### src/rtl/divider_pkg.sv
// Shared definitions for the sequential arithmetic blocks: FSM state encoding
// and the iteration-counter sizing rule.
package divider_pkg;

  typedef enum logic [2:0] {
    S_IDLE = 3'd0,
    S_CALC = 3'd1,
    S_FIX  = 3'd2,
    S_ZERO = 3'd3,
    S_DONE = 3'd4
  } state_t;

  // A one-bit operand still needs a one-bit counter.
  function automatic int count_bits(input int w);
    return (w > 1) ? $clog2(w) : 1;
  endfunction

endpackage

### src/rtl/divider_step.sv
// One restoring-division step: shift the next dividend bit into the partial
// remainder and keep the trial difference when it does not go negative.
module div_step #(
  parameter int WIDTH = 8
) (
  input  logic [WIDTH-1:0] rem_in,
  input  logic             bit_in,
  input  logic [WIDTH-1:0] divisor,
  output logic [WIDTH-1:0] rem_out,
  output logic             q_bit
);

  logic [WIDTH:0]   shifted;
  logic [WIDTH+1:0] diff;
  logic             no_fit;

  assign shifted = {rem_in, bit_in};
  assign diff    = {1'b0, shifted} - {2'b00, divisor};

  // A kept difference is always below the divisor, so any set bit above the
  // operand width means the trial subtraction failed.
  assign no_fit  = diff[WIDTH+1] | diff[WIDTH];
  assign q_bit   = ~no_fit;
  assign rem_out = no_fit ? shifted[WIDTH-1:0] : diff[WIDTH-1:0];

endmodule

### src/rtl/divider.sv
// Iterative restoring divider, signed or unsigned per operation, one quotient
// bit per clock with a start/done handshake.
module divider
  import divider_pkg::*;
#(
  parameter int WIDTH = 8
) (
  input  logic             clk,
  input  logic             rst_n,
  input  logic             start,
  input  logic             sign,
  input  logic [WIDTH-1:0] a,
  input  logic [WIDTH-1:0] b,
  output logic             busy,
  output logic             done,
  output logic [WIDTH-1:0] quot,
  output logic [WIDTH-1:0] rem,
  output logic             div_zero
);

  localparam int CW = count_bits(WIDTH);

  state_t           state;
  logic [CW-1:0]    count;
  logic [WIDTH-1:0] dvd;
  logic [WIDTH-1:0] pr;
  logic [WIDTH-1:0] dvs;
  logic             neg_q;
  logic             neg_r;

  logic [WIDTH-1:0] a_mag;
  logic [WIDTH-1:0] b_mag;
  logic [WIDTH-1:0] step_rem;
  logic             step_q;

  // Magnitudes are taken modulo 2^WIDTH, so the most negative value maps to
  // itself and still divides correctly as an unsigned pattern.
  assign a_mag = (sign && a[WIDTH-1]) ? -a : a;
  assign b_mag = (sign && b[WIDTH-1]) ? -b : b;

  div_step #(.WIDTH(WIDTH)) u_step (
    .rem_in  (pr),
    .bit_in  (dvd[WIDTH-1]),
    .divisor (dvs),
    .rem_out (step_rem),
    .q_bit   (step_q)
  );

  // busy stays high through the done cycle, so a start presented alongside
  // done is ignored and the next one is taken on the following cycle.
  always_ff @(posedge clk or negedge rst_n) begin
    if (!rst_n) begin
      state    <= S_IDLE;
      count    <= '0;
      dvd      <= '0;
      pr       <= '0;
      dvs      <= '0;
      neg_q    <= 1'b0;
      neg_r    <= 1'b0;
      busy     <= 1'b0;
      done     <= 1'b0;
      quot     <= '0;
      rem      <= '0;
      div_zero <= 1'b0;
    end else begin
      done <= 1'b0;
      case (state)
        S_IDLE: begin
          if (busy) begin
            busy <= 1'b0;
          end else if (start) begin
            busy  <= 1'b1;
            neg_q <= sign & (a[WIDTH-1] ^ b[WIDTH-1]);
            neg_r <= sign & a[WIDTH-1];
            pr    <= '0;
            dvs   <= b_mag;
            count <= CW'(WIDTH - 1);
            if (b == '0) begin
              dvd   <= a;
              state <= S_ZERO;
            end else begin
              dvd      <= a_mag;
              div_zero <= 1'b0;
              state    <= S_CALC;
            end
          end
        end
        // Quotient bits shift in from the bottom as dividend bits leave the top.
        S_CALC: begin
          dvd <= {dvd[WIDTH-2:0], step_q};
          pr  <= step_rem;
          if (count == '0) begin
            state <= S_FIX;
          end else begin
            count <= count - CW'(1);
          end
        end
        S_FIX: begin
          quot  <= neg_q ? -dvd : dvd;
          rem   <= neg_r ? -pr : pr;
          state <= S_DONE;
        end
        S_ZERO: begin
          quot     <= '1;
          rem      <= dvd;
          div_zero <= 1'b1;
          state    <= S_DONE;
        end
        S_DONE: begin
          done  <= 1'b1;
          state <= S_IDLE;
        end
        default: state <= S_IDLE;
      endcase
    end
  end

endmodule

### config.mk
export PLATFORM = asap7
export DESIGN_NAME = divider
export DESIGN_NICKNAME = d
export VERILOG_FILES = /design/src/rtl/divider_pkg.sv /design/src/rtl/divider_step.sv /design/src/rtl/divider.sv
export SDC_FILE = /design/constraint.sdc
export NUM_CORES = 1
export LEC_CHECK = 0
export BUFFER_PORTS_ARGS = -buffer_cell BUFx2_ASAP7_75t_R
export CAP_MARGIN = 20
export CORE_MARGIN = 1.2
export CORE_UTILIZATION = 64
export CORNER = TC
export DETAILED_ROUTE_END_ITERATION = 10
export HOLD_SLACK_MARGIN = 5.0
export PLACE_DENSITY = 0.94
export RECOVER_POWER = 50
export SLEW_MARGIN = 20
export SYNTH_ARGS = -nofsm -noshare
export SYNTH_HDL_FRONTEND = slang
export SYNTH_SLANG_ARGS = --single-unit
### constraint.sdc
# times in ps, capacitances in fF
create_clock -name clk -period 825 [get_ports clk]
set_input_delay 82.5 -clock clk [delete_from_list [all_inputs] [get_ports clk]]
set_output_delay 82.5 -clock clk [all_outputs]
set_load 5 [all_outputs]
# Word-level counts from Yosys, hierarchy flattened

Index checks and enable logic that the tools add are counted.

Bits in registers: 51
Input bits: 20
Output and inout port bits: 19
Word-level logic and storage cells: 77

$add $sub $neg: 6
Equality and inequality tests: 9
Multiplexer cells: 30
Bitwise operators: 6
Reductions and logical operators: 14

Operator list:

| cell                                                                  | number |
|---|---|
| 8-bit 2-to-1 mux                                                      | 10 |
| 8-bit one-hot mux with 2 select lines                                 | 4 |
| 8-bit negation                                                        | 4 |
| 3-bit 2-to-1 mux                                                      | 6 |
| 2-bit inequality test, second input constant                          | 5 |
| 9-bit by 8-bit subtractor with 10-bit output                          | 1 |
| 3-bit one-hot mux with 3 select lines                                 | 1 |
| 3-bit AND reduction                                                   | 3 |
| 8-bit logical NOT                                                     | 1 |
| 4-bit AND reduction                                                   | 2 |
| 3-bit by 2-bit equality test with 1-bit output, second input constant | 2 |
| 3-bit logical NOT                                                     | 2 |
| 1-bit 2-to-1 mux                                                      | 6 |
| 3-bit one-hot mux with 2 select lines                                 | 1 |
| 2-bit nonzero test                                                    | 3 |
| 3-bit by 1-bit equality test with 1-bit output, second input constant | 1 |
| 3-bit equality test, second input constant                            | 1 |
| 3-bit by 1-bit subtractor with 3-bit output, second input constant    | 1 |
| 1-bit bitwise AND                                                     | 2 |
| 1-bit logical AND                                                     | 2 |
| 2-bit 2-to-1 mux                                                      | 1 |
| 1-bit inverter                                                        | 2 |
| 1-bit one-hot mux with 2 select lines                                 | 1 |
| 2-bit OR reduction                                                    | 1 |
| other kinds (2)                                                       | 2 |

# Longest topological paths before layout

Gate-level depths: netlist of the first run.

Depth in word-level cells: 6
Depth in mapped cells: 11

# Hierarchy

Synthesis of the first run repeated with hierarchy kept, for this count alone.

Cell total of the unflattened synthesis: 368
Area, all modules: 51.205 µm²

Modules (own cells, without submodules):

| module   | times used | cells an instance | area an instance (µm²) |
|---|---|---|---|
| divider  | 1          | 306               | 44.104 |
| div_step | 1          | 62                | 7.100 |

# Least setup slack after synthesis of the first run

OpenSTA, ideal clock, no wires.

Kind: flip-flop to flip-flop
From: reg pr[0]
To: reg pr[6]
Library setup time: 7.8 ps
Data arrival time: 354.8 ps
Data required time: 817.2 ps
Slack: 462.4 ps
Cell stages (with the launch flop): 11
Period minus slack after synthesis: 362.6 ps
Path through: DFFASRHQNx1 -> INVx1 -> FAx1 -> INVx1 -> MAJx2 -> MAJx2 -> AO221x1 -> XNOR2x2 -> BUFx12f -> OR3x1 -> AO31x2

Cells in the longest elaborated chain, start to end: 4

Ends and longest elaborated chain:

| element                                        | RTL line           | source |
|---|---|---|
| start, declared                                | divider.sv:26      | `logic [WIDTH-1:0] pr;` |
| start signal, assigned                         | divider.sv:91      | `pr <= step_rem;` |
| 9-bit by 8-bit subtractor with 10-bit output * | divider_step.sv:18 | `assign diff = {1'b0, shifted} - {2'b00, divisor};` |
| 1-bit OR                                       | divider_step.sv:22 | `assign no_fit = diff[WIDTH+1] \| diff[WIDTH];` |
| 8-bit 2-to-1 mux *                             | divider_step.sv:24 | `assign rem_out = no_fit ? shifted[WIDTH-1:0] : diff[WIDTH-1:0];` |
| 8-bit one-hot mux with 2 select lines *        | divider.sv:67      | `case (state)` |

Mark *: on every way between the ends. The rest lies on a longest branch, timed or not.
A chain may end at the register's enable or synchronous reset.

# Final worst setup path of the first run

From: reg state[0]
To: reg pr[7]

Cells in the longest elaborated chain, start to end: 3
Elaborated cells between the ends (all ways): 7
Those cells by class: eq/ne: 3; mux: 1; reduce/logical: 3

Ends and longest elaborated chain:

| element                                                                                    | RTL line      | source |
|---|---|---|
| start, declared                                                                            | divider.sv:23 | `state_t state;` |
| start signal, assigned                                                                     | divider.sv:53 | `state <= S_IDLE;` |
| start signal, assigned                                                                     | divider.sv:80 | `state <= S_ZERO;` |
| start signal, assigned                                                                     | divider.sv:84 | `state <= S_CALC;` |
| 3-bit by 1-bit equality test with 1-bit output / 3-bit logical NOT (equally long branches) | divider.sv:67 |  |
| 2-bit nonzero test (no source line) / 2-bit inequality test (equally long branches)        | n/a           |  |
| 3-bit AND reduction (no source line)                                                       | n/a           |  |

Several ways; a longest one is shown, not always the timed one.

==> results of run 1 <==
worst paths after layout:
check                          from        to  slack (ps)  depth (start not counted)
max reg2reg                state[0]     pr[7]         416                          8
max                        state[0]     pr[7]         416                          8
min in group asynchronous     rst_n  count[1]          58                          1
min reg2reg                 quot[5]   quot[5]          55                          1
min                            a[0]    dvd[0]          48                          2
max in group asynchronous     rst_n     pr[5]         717                          1
power by group:
group / total, mW / internal, mW / switching, mW
Combinational: 0.312 / 0.155 / 0.157
Sequential: 0.166 / 0.121 / 0.0452
Clock: 0.0378 / 0.0149 / 0.0229
final cells by class:
| class | count | area share [%] |
|---|---|---|
| timing repair buffer | 40 | 5.509 |
| inverter | 48 | 3.856 |
| sequential | 51 | 34.78 |
| clock buffer | 7 | 1.285 |
| tap | 62 | 3.253 |
| multi-input combinational | 231 | 47.14 |
| clock inverter | 1 | 0.1574 |
| tie | 51 | 4.014 |
cells in the final DEF (no fill, tap or decap), types with 2 or more instances in the layout:
master,synthesis,layout
AO31x2_ASAP7_75t_R,5,5
XNOR2x2_ASAP7_75t_R,26,26
AO32x1_ASAP7_75t_R,2,2
XOR2x2_ASAP7_75t_R,10,10
BUFx6f_ASAP7_75t_R,0,2
AO21x1_ASAP7_75t_R,26,26
OR2x2_ASAP7_75t_R,7,7
INVx1_ASAP7_75t_R,45,45
OA21x2_ASAP7_75t_R,16,16
AND3x1_ASAP7_75t_R,27,27
BUFx8_ASAP7_75t_R,0,2
OA211x2_ASAP7_75t_R,9,9
NAND2x1_ASAP7_75t_R,22,22
OR3x1_ASAP7_75t_R,17,17
FAx1_ASAP7_75t_R,2,2
MAJx2_ASAP7_75t_R,5,5
AO221x1_ASAP7_75t_R,7,7
TIEHIx1_ASAP7_75t_R,1,51
AOI21x1_ASAP7_75t_R,2,2
BUFx2_ASAP7_75t_R,16,43
DFFASRHQNx1_ASAP7_75t_R,51,51
AOI22x1_ASAP7_75t_R,7,7
INVx2_ASAP7_75t_R,3,3
NOR2x1_ASAP7_75t_R,11,11
OAI21x1_ASAP7_75t_R,13,13
AND2x2_ASAP7_75t_R,8,8
synthesized netlist by cell type:
cell type	instances	area, um^2
AO21x1_ASAP7_75t_R	26	2.274
XNOR2x2_ASAP7_75t_R	26	4.170
OA211x2_ASAP7_75t_R	9	1.050
NAND2x1_ASAP7_75t_R	22	1.925
MAJx2_ASAP7_75t_R	5	0.6561
AND3x1_ASAP7_75t_R	27	2.362
XOR2x2_ASAP7_75t_R	10	1.604
AO221x1_ASAP7_75t_R	7	1.021
AND4x1_ASAP7_75t_R	1	0.1021
AO31x2_ASAP7_75t_R	5	1.166
TIEHIx1_ASAP7_75t_R	1	0.04374
AOI21x1_ASAP7_75t_R	2	0.2333
BUFx2_ASAP7_75t_R	16	1.166
AND2x2_ASAP7_75t_R	8	0.6998
OR4x1_ASAP7_75t_R	1	0.1021
AND2x4_ASAP7_75t_R	1	0.1458
AO32x1_ASAP7_75t_R	2	0.2333
AND3x2_ASAP7_75t_R	1	0.1021
NOR2x1_ASAP7_75t_R	11	0.9623
AO22x1_ASAP7_75t_R	1	0.1312
OR3x1_ASAP7_75t_R	17	1.487
OR2x2_ASAP7_75t_R	7	0.6124
DFFASRHQNx1_ASAP7_75t_R	51	19.33
OA22x2_ASAP7_75t_R	1	0.1458
BUFx12f_ASAP7_75t_R	1	0.2624
OAI22x1_ASAP7_75t_R	1	0.1458
OA222x2_ASAP7_75t_R	1	0.1750
INVx1_ASAP7_75t_R	45	1.968
FAx1_ASAP7_75t_R	2	0.4082
OA21x2_ASAP7_75t_R	16	1.633
AOI22x1_ASAP7_75t_R	7	1.021
INVx2_ASAP7_75t_R	3	0.1750
OAI21x1_ASAP7_75t_R	13	1.516
OR5x1_ASAP7_75t_R	1	0.1166
per-layer routing:
layer  GRT usage (%)  part of all wire (%)  vias up
M3             19.59                    54      215
M6                 0                     0        0
M2             17.71                    32     1838
M5             2.541                   2.6        0
M1                 -                     -     1276
M4             2.067                    11       18
M7                 0                     0        -
through the flow:
step | utilization, % | std cells
global route | 76.38 | 491
detailed placement | 74.87 | 481
CTS | 75.98 | 489
global placement | 74.87 | 481
floorplan | - | 398
finish | 76.38 | 491
logic make-up (layout without fill, tap and decap cells):
logic type | Yosys count | count (layout)
simple gates | 97 | 97
compound gates | 91 | 91
buf+inv | 65 | 96
flops | 51 | 51
xor+xnor | 36 | 36
fa+ha+maj | 7 | 7
other cells | 1 | 51
state kept, by name, summed over array words and instances, names as in the netlist:
name,flops
count,3
busy,1
div_zero,1
done,1
neg_q,1
quot,8
dvs,8
neg_r,1
pr,8
dvd,8
rem,8
state,3
==> flow_results.org, run 1 <==
** Status
- The run finished with clean final reports.

** STA
- Based on the critical path, the design can be clocked at up to about 2.4 GHz.
- Summed over all failing endpoints, the final setup total negative slack is 0 ps.
- Unrepaired setup endpoints after global routing :: no
- Number of setup violations in the final report :: 0
- The max-slew violation count came to 0.
- Setup slack closes at about 420 ps.
- Clock period minus final worst setup slack :: 408.6 ps
- For the final database, setup skew stands at roughly 7.1 ps.
- Measured against its own limit, the worst slew margin works out to between 20 and 30%.
- Hold timing on the final database bottoms out at a slack of approximately 48 ps.
- At the pin with the least slew margin, the transition time is around 230 ps.
- Dividing the final minimum period by the clock period gives roughly half.
- The final count of hold timing violations was 0.

** Die
- From left edge to right edge, the die measures between 10 and 15 um.
- Row cnt :: 31
- Overall die height :: roughly 11 um
- Core box area :: approximately 73 um^2
- 39 I/O pins were placed.
- Die footprint :: between 100 and 150 um^2
- Initial core utilization :: between 60 and 70%

** Setup path
- Crit path max-delay family :: buffers and inverters
- For the worst setup path, the data arrival time is between 400 and 500 ps.
- Together, buffers and inverters on the worst path number 4.
- The critical path goes through INVx1 -> OR4x1 -> BUFx6f -> BUFx6f -> NAND2x1 -> INVx1 -> AO32x1 -> AO21x1.
- Sort of element at the start of the critical path :: flip-flop
- The critical path is of the reg -> reg type.
- Crit-path max cell delay :: roughly 110 ps
- Along the worst path, the maximum fanout reaches 15.
- Slowest library cell on the worst path :: DFFASRHQNx1_ASAP7_75t_R
- Critical path endpoint category :: flip-flop
- Required time at the worst-slack endpoint :: between 800 and 900 ps

** Yosys
- After synthesis, the largest family of logic cells by area is compound AO/OA/AOI/OAI gates.
- Post-synth cell types :: 34
- Summing the areas of all fa, ha and maj instances in the mapped netlist gives under 10% of the synthesized area.
- After Yosys synthesis, and, or, nand and nor cells account for between 10% and 20% of the synthesized area.
- Mean area per synthesized cell :: ~0.14 um^2
- Fraction of the mapped netlist area in compound gates :: approximately 22%
- Area share of xor/xnor cells in the synthesized design :: 11.75%
- Synthesis inferred 51 register bits.
- For this run, the number of Yosys warnings is 1.
- Post-synthesis instance area :: between 40 and 50 um^2
- After synthesis, flip-flops and latches occupy between 30% and 40% of the total area.
- Mapped Cells :: 348

** CTS
- TritonCTS clock tree :: done
- Clk Tree Root Cell :: BUFx2_ASAP7_75t_R
- The tree built by TritonCTS fans out to 51 sinks.
- CTS Buf Count :: 5
- CTS built an H-tree with a depth of 2.
- The clock passes through at most 2 buffers.
- After clock tree synthesis, the clock-pin slew on the worst setup and hold paths is approximately 46 ps.
- Post-cts resize count :: 0
- At the later pin of the worst-skew pair, clock insertion delay measures 59 ps.
- Buffers added to address setup during post-CTS repair amount to 0.
- Hold buffers post-CTS :: 0

** Cells and area
- The number of antenna diodes in the final layout is 0.
- Final #Nets :: 450
- Final instance area :: around 56 um^2
- Summing all multi-input logic gate instances after layout gives 26.20 um^2.
- Area added between synthesis and finish :: 13.08%
- Storage element area :: 19.33 um^2
- The layout has around 370 filler cells.
- Cells with a size suffix above 1 make up around 33% of the layout.

** Global routing
- Summed over all layers, the global routing overflow is 0.
- Entering global routing, the biggest net connects between 50 and 60 pins.
- Total GRT Usage :: ~8.7%
- The number of global-route vias before repair came to approximately 3,100.
- The first global-routing pass estimated roughly 1.4 mm of wire.

** Routing
- After the first detailed-routing iteration, the DRC count stood at about 120.
- The first detailed-routing pass took 4 iterations.
- Wire length per cell after detailed routing :: around 1.8 um
- Number of vias after detailed routing :: 3,347
- Residual DRC :: 0
- Wire segments on M3 add up to about 470 um in the final route.
- After detailed routing, the number of vias per cell comes to around 7.
- Once detail routing completed, the nets flagged for antenna violations numbered 0.
- The final layout contains routed wiring with a total length of roughly 870 um.
- M2 layer wirelength in the final routing :: approximately 280 um
- In the detailed route, the total length drawn on M4 is about 95 um.

** Place
- Detailed placement ended at an HPWL of ~680 um.
- Total of buffers placed on input and output ports :: 38
- Area post-placement :: between 50 and 60 um^2
- Placer's final routability congestion estimate :: ~0.57
- OpenSTA, run right after detailed placement, puts the worst setup slack at a little under 400 ps.

** Power
- Leakage :: ~36 nW
- Highest ir drop seen on vdd :: about 2.2 mV
- Total power density per cell area :: between 9000 and 10,000 nW/um^2
- Total design power :: just over 0.5 mW

** Run
- Max-cap violations in this run came to 0.

** Min path
- Hold crit path type :: in -> reg
(Power assumes the default switching activity.)
==> inputs of run 2 (changes only) <==
- CORE_UTILIZATION: 64 -> 54
- PLACE_DENSITY: 0.94 -> 0.86
- clock period: 825 -> 350 ps (I/O delays scaled with it)
==> flow_results.org, run 2 (synthesis gave the netlist of run 1 again) <==
** Status
- Outcome :: finished with violations (was finished, final reports clean)
- Violated checks :: setup timing

** Routing
- The highest routing layer actually used was M5 (unchanged).
- The total via count after detailed routing came to 3,436 (was 3,347).
- The total iterations of the first detailed-routing run was 4 (unchanged).
- Average via count per standard cell :: 6.608 (was 6.817)
- The count of unresolved DRC violations after routing is 0 (unchanged).
- M4 layer wire length in the routed design :: 107 um (was 95 um)
- M2 layer wirelength in the final routing :: 300 um (was 281 um)
- The antenna violation net count after detailed routing was 0 (unchanged).
- Wire length per cell after detailed routing :: 1.744 um (was 1.768 um)
- The post-detailed-routing wire length was 907 um (was 868 um).
- The number of design-rule violations left by the first detailed-router iteration is 102 (was 116).
- Detailed-routed wire length on M3 :: 485 um (was 469 um)

** Global routing
- Global-route wire length before repair :: 1.506 mm (was 1.405 mm)
- The pin count of the biggest net entering global routing is 52 (unchanged).
- The number of global-route vias before repair was 3,225 (was 3,117).
- The total overflow reported by the global router came to 0 (unchanged).
- The overall routing resource usage was 8.102% (was 8.688%).

** STA
- Number of setup violations in the final report :: 5 (was 0)
- The final-layout worst hold slack was 8.487 ps (was 47.87 ps).
- Crit share post-route :: 101.1% (was 49.52%)
- The max-slew violation count came to 0 (unchanged).
- The final count of hold timing violations came to 0 (unchanged).
- Fin worst setup slack :: -3.684 ps (was 416.4 ps)
- The total negative slack was -13.23 ps (was 0 ps).
- The actual slew at the worst max-slew pin was 224.0 ps (was 226.2 ps).
- The normalized max-slew margin is 30.00% (was 29.32%).
- The clock skew came to 6.633 ps (was 7.073 ps).
- Clock period minus final worst setup slack :: 353.7 ps (was 408.6 ps)
- Unrepaired setup endpoints after global routing: yes (was no).
- FMAX :: 2.827 GHz (was 2.448 GHz)

** Setup path
- Origin of the worst setup path :: dvs[0] (was state[0])
- Launch instance of the worst register-to-register path :: dvs[0] (was state[0])
- The termination of the worst setup path was pr[0] (was pr[7]).
- Worst-path fanout max :: 8 (was 15)
- The worst path required time came to 395 ps (was 886 ps).
- Critical Setup Path Class :: reg -> reg (unchanged)
- The reg2reg setup slack came to -4 ps (was 416 ps).
- The data arrival time of the critical path came to 398 ps (was 470 ps).
- Reg-to-reg endpoint :: pr[0] (was pr[7])
- Worst-case reg-to-reg path depth :: 10 (was 8)
- The critical path capture point type is a flip-flop (unchanged).
- The element type at the critical path start was a flip-flop (unchanged).

** Die
- The width of the die was 11.94 um (was 11.16 um).
- Io pins :: 39 (unchanged)
- Initial core utilization :: 56.66% (was 67.54%)
- The vertical extent of the die was 11.94 um (was 11.16 um).
- The overall die area is 142.6 um^2 (was 124.6 um^2).
- Core box area :: 86.75 um^2 (was 72.77 um^2)
- Row cnt :: 34 (was 31)

** Power
- The maximum VDD drop is 6.219 mV (was 2.213 mV).
- Leakage :: 37.81 nW (was 35.79 nW)
- Total design power :: 1.282 mW (was 0.5158 mW)
- The power density relative to cell area was 22,170 nW/um^2 (was 9281 nW/um^2).

** CTS
- The clock transition time at the flip-flop clock pins of the worst setup and hold paths was 50 ps (was 46 ps).
- The maximum level of the CTS H-tree is 2 (unchanged).
- The clock tree root buffer cell was BUFx2_ASAP7_75t_R (unchanged).
- Sinks on Clock Net :: 51 (unchanged)
- CTS Buffer Depth :: 2 (unchanged)
- The clock network latency to the later pin of the worst-skew pair came to 60 ps (was 59 ps).
- TritonCTS clock tree :: done (unchanged)
- The total clock buffers created by CTS is 5 (unchanged).

** Place
- The cell total after placement came to 508 (was 481).
- Total of buffers placed on input and output ports :: 38 (unchanged)
- The post-detailed-placement half-perimeter wirelength came to 707.1 um (was 676.7 um).
- Placer's final routability congestion estimate :: 0.5402 (was 0.5664)

** Cells and area
- The share of layout cells above drive strength 1 was 36.06% (was 32.87%).
- Number of non-filler instances in the completed layout :: 520 (was 491)
- The post-synthesis to final-layout area growth is 17.71% (was 13.08%).
- Storage element area :: 19.33 um^2 (unchanged)
- The diode insertion count for antenna repair is 0 (unchanged).
- The total of fill cells in the finished design was 436 (was 371).
- Area of combinational cells with multiple inputs :: 26.56 um^2 (was 26.20 um^2)
- The final net count came to 473 (was 450).
- Top library cells by usage in the layout, fill and taps aside :: DFFASRHQNx1_ASAP7_75t_R (51), TIEHIx1_ASAP7_75t_R (51), INVx1_ASAP7_75t_R (45), BUFx2_ASAP7_75t_R (45), AND3x1_ASAP7_75t_R (27) (was DFFASRHQNx1_ASAP7_75t_R (51), TIEHIx1_ASAP7_75t_R (51), INVx1_ASAP7_75t_R (45), BUFx2_ASAP7_75t_R (43), AND3x1_ASAP7_75t_R (27))

** Min path
- The kind of path behind the tightest hold check was in -> reg (unchanged).

** Run
- The max-cap violation count came to 0 (unchanged).
[run 2: what timing repair did]
action | CTS | global route
setup buffers | 0 | 1
endpoints found under the hold margin | 1 | 0
gates cloned | 2 | 0
hold buffers | 1 | 0
pin swaps | 5 | 2
resized for setup | 1 | 0
setup endpoints to repair | 9 | 9
[run 2: final cells by class]
cell class / count / area share, %
multi-input cells: 233 / 45.92
flip-flops and latches: 51 / 33.42
repair buffers: 61 / 8.216
tie cells: 51 / 3.856
inverters: 48 / 3.705
well taps: 68 / 3.427
clock inverters: 3 / 0.8317
clock buffers: 5 / 0.6300
[run 2: how the worst min path moves through the flow]
| stage | start | endpoint | slack, ps | cells past startpoint |
|---|---|---|---|---|
| 4_1_cts | a[7] | neg_r | 6 | 3 |
| 6_report | a[7] | neg_r | 8 | 3 |
| 5_1_grt | a[7] | neg_r | 6 | 3 |
| 2_1_floorplan | rst_n | busy | 14 | 0 |
| 3_5_place_dp | quot[7] | quot[7] | 57 | 1 |
| 3_3_place_gp | quot[7] | quot[7] | 57 | 1 |
[run 2: report_power, final]
| group | switching, mW | leakage, nW | internal [mW] |
|---|---|---|---|
| clock | 0.0594 | 0.662 | 0.0197 |
| combinational | 0.407 | 28.2 | 0.422 |
| sequential | 0.0885 | 8.90 | 0.285 |
[run 2: layer usage]
metal | global-route usage [%] | vias up
M2 | 17.82 | 1887
M7 | 0 | -
M4 | 1.832 | 16
M6 | 0 | 0
M5 | 1.537 | 0
M3 | 17.97 | 212
M1 | - | 1321
[run 2: critical path: stages, from the launching register on]
cell and delay (ps):
DFFASRHQNx1_ASAP7_75t_R 71, INVx1_ASAP7_75t_R 19, NAND2x1_ASAP7_75t_R 14, FAx1_ASAP7_75t_R 28, INVx1_ASAP7_75t_R 14, MAJx2_ASAP7_75t_R 28, MAJx2_ASAP7_75t_R 29, AO221x2_ASAP7_75t_R 43
XNOR2x1_ASAP7_75t_R 40, OR3x1_ASAP7_75t_R 30, AO31x2_ASAP7_75t_R 22
[run 2: metrics by stage]
step                setup slack [ps]  utilization, %  cell area, um^2
finish                        -3.684           66.69            57.85
global route                  -13.75           66.69            57.85
CTS                           -3.343           66.61            57.78
detailed placement            -10.43           65.13            56.50
global placement              -2.067           65.13            56.50
floorplan                     -8.218               -            51.34
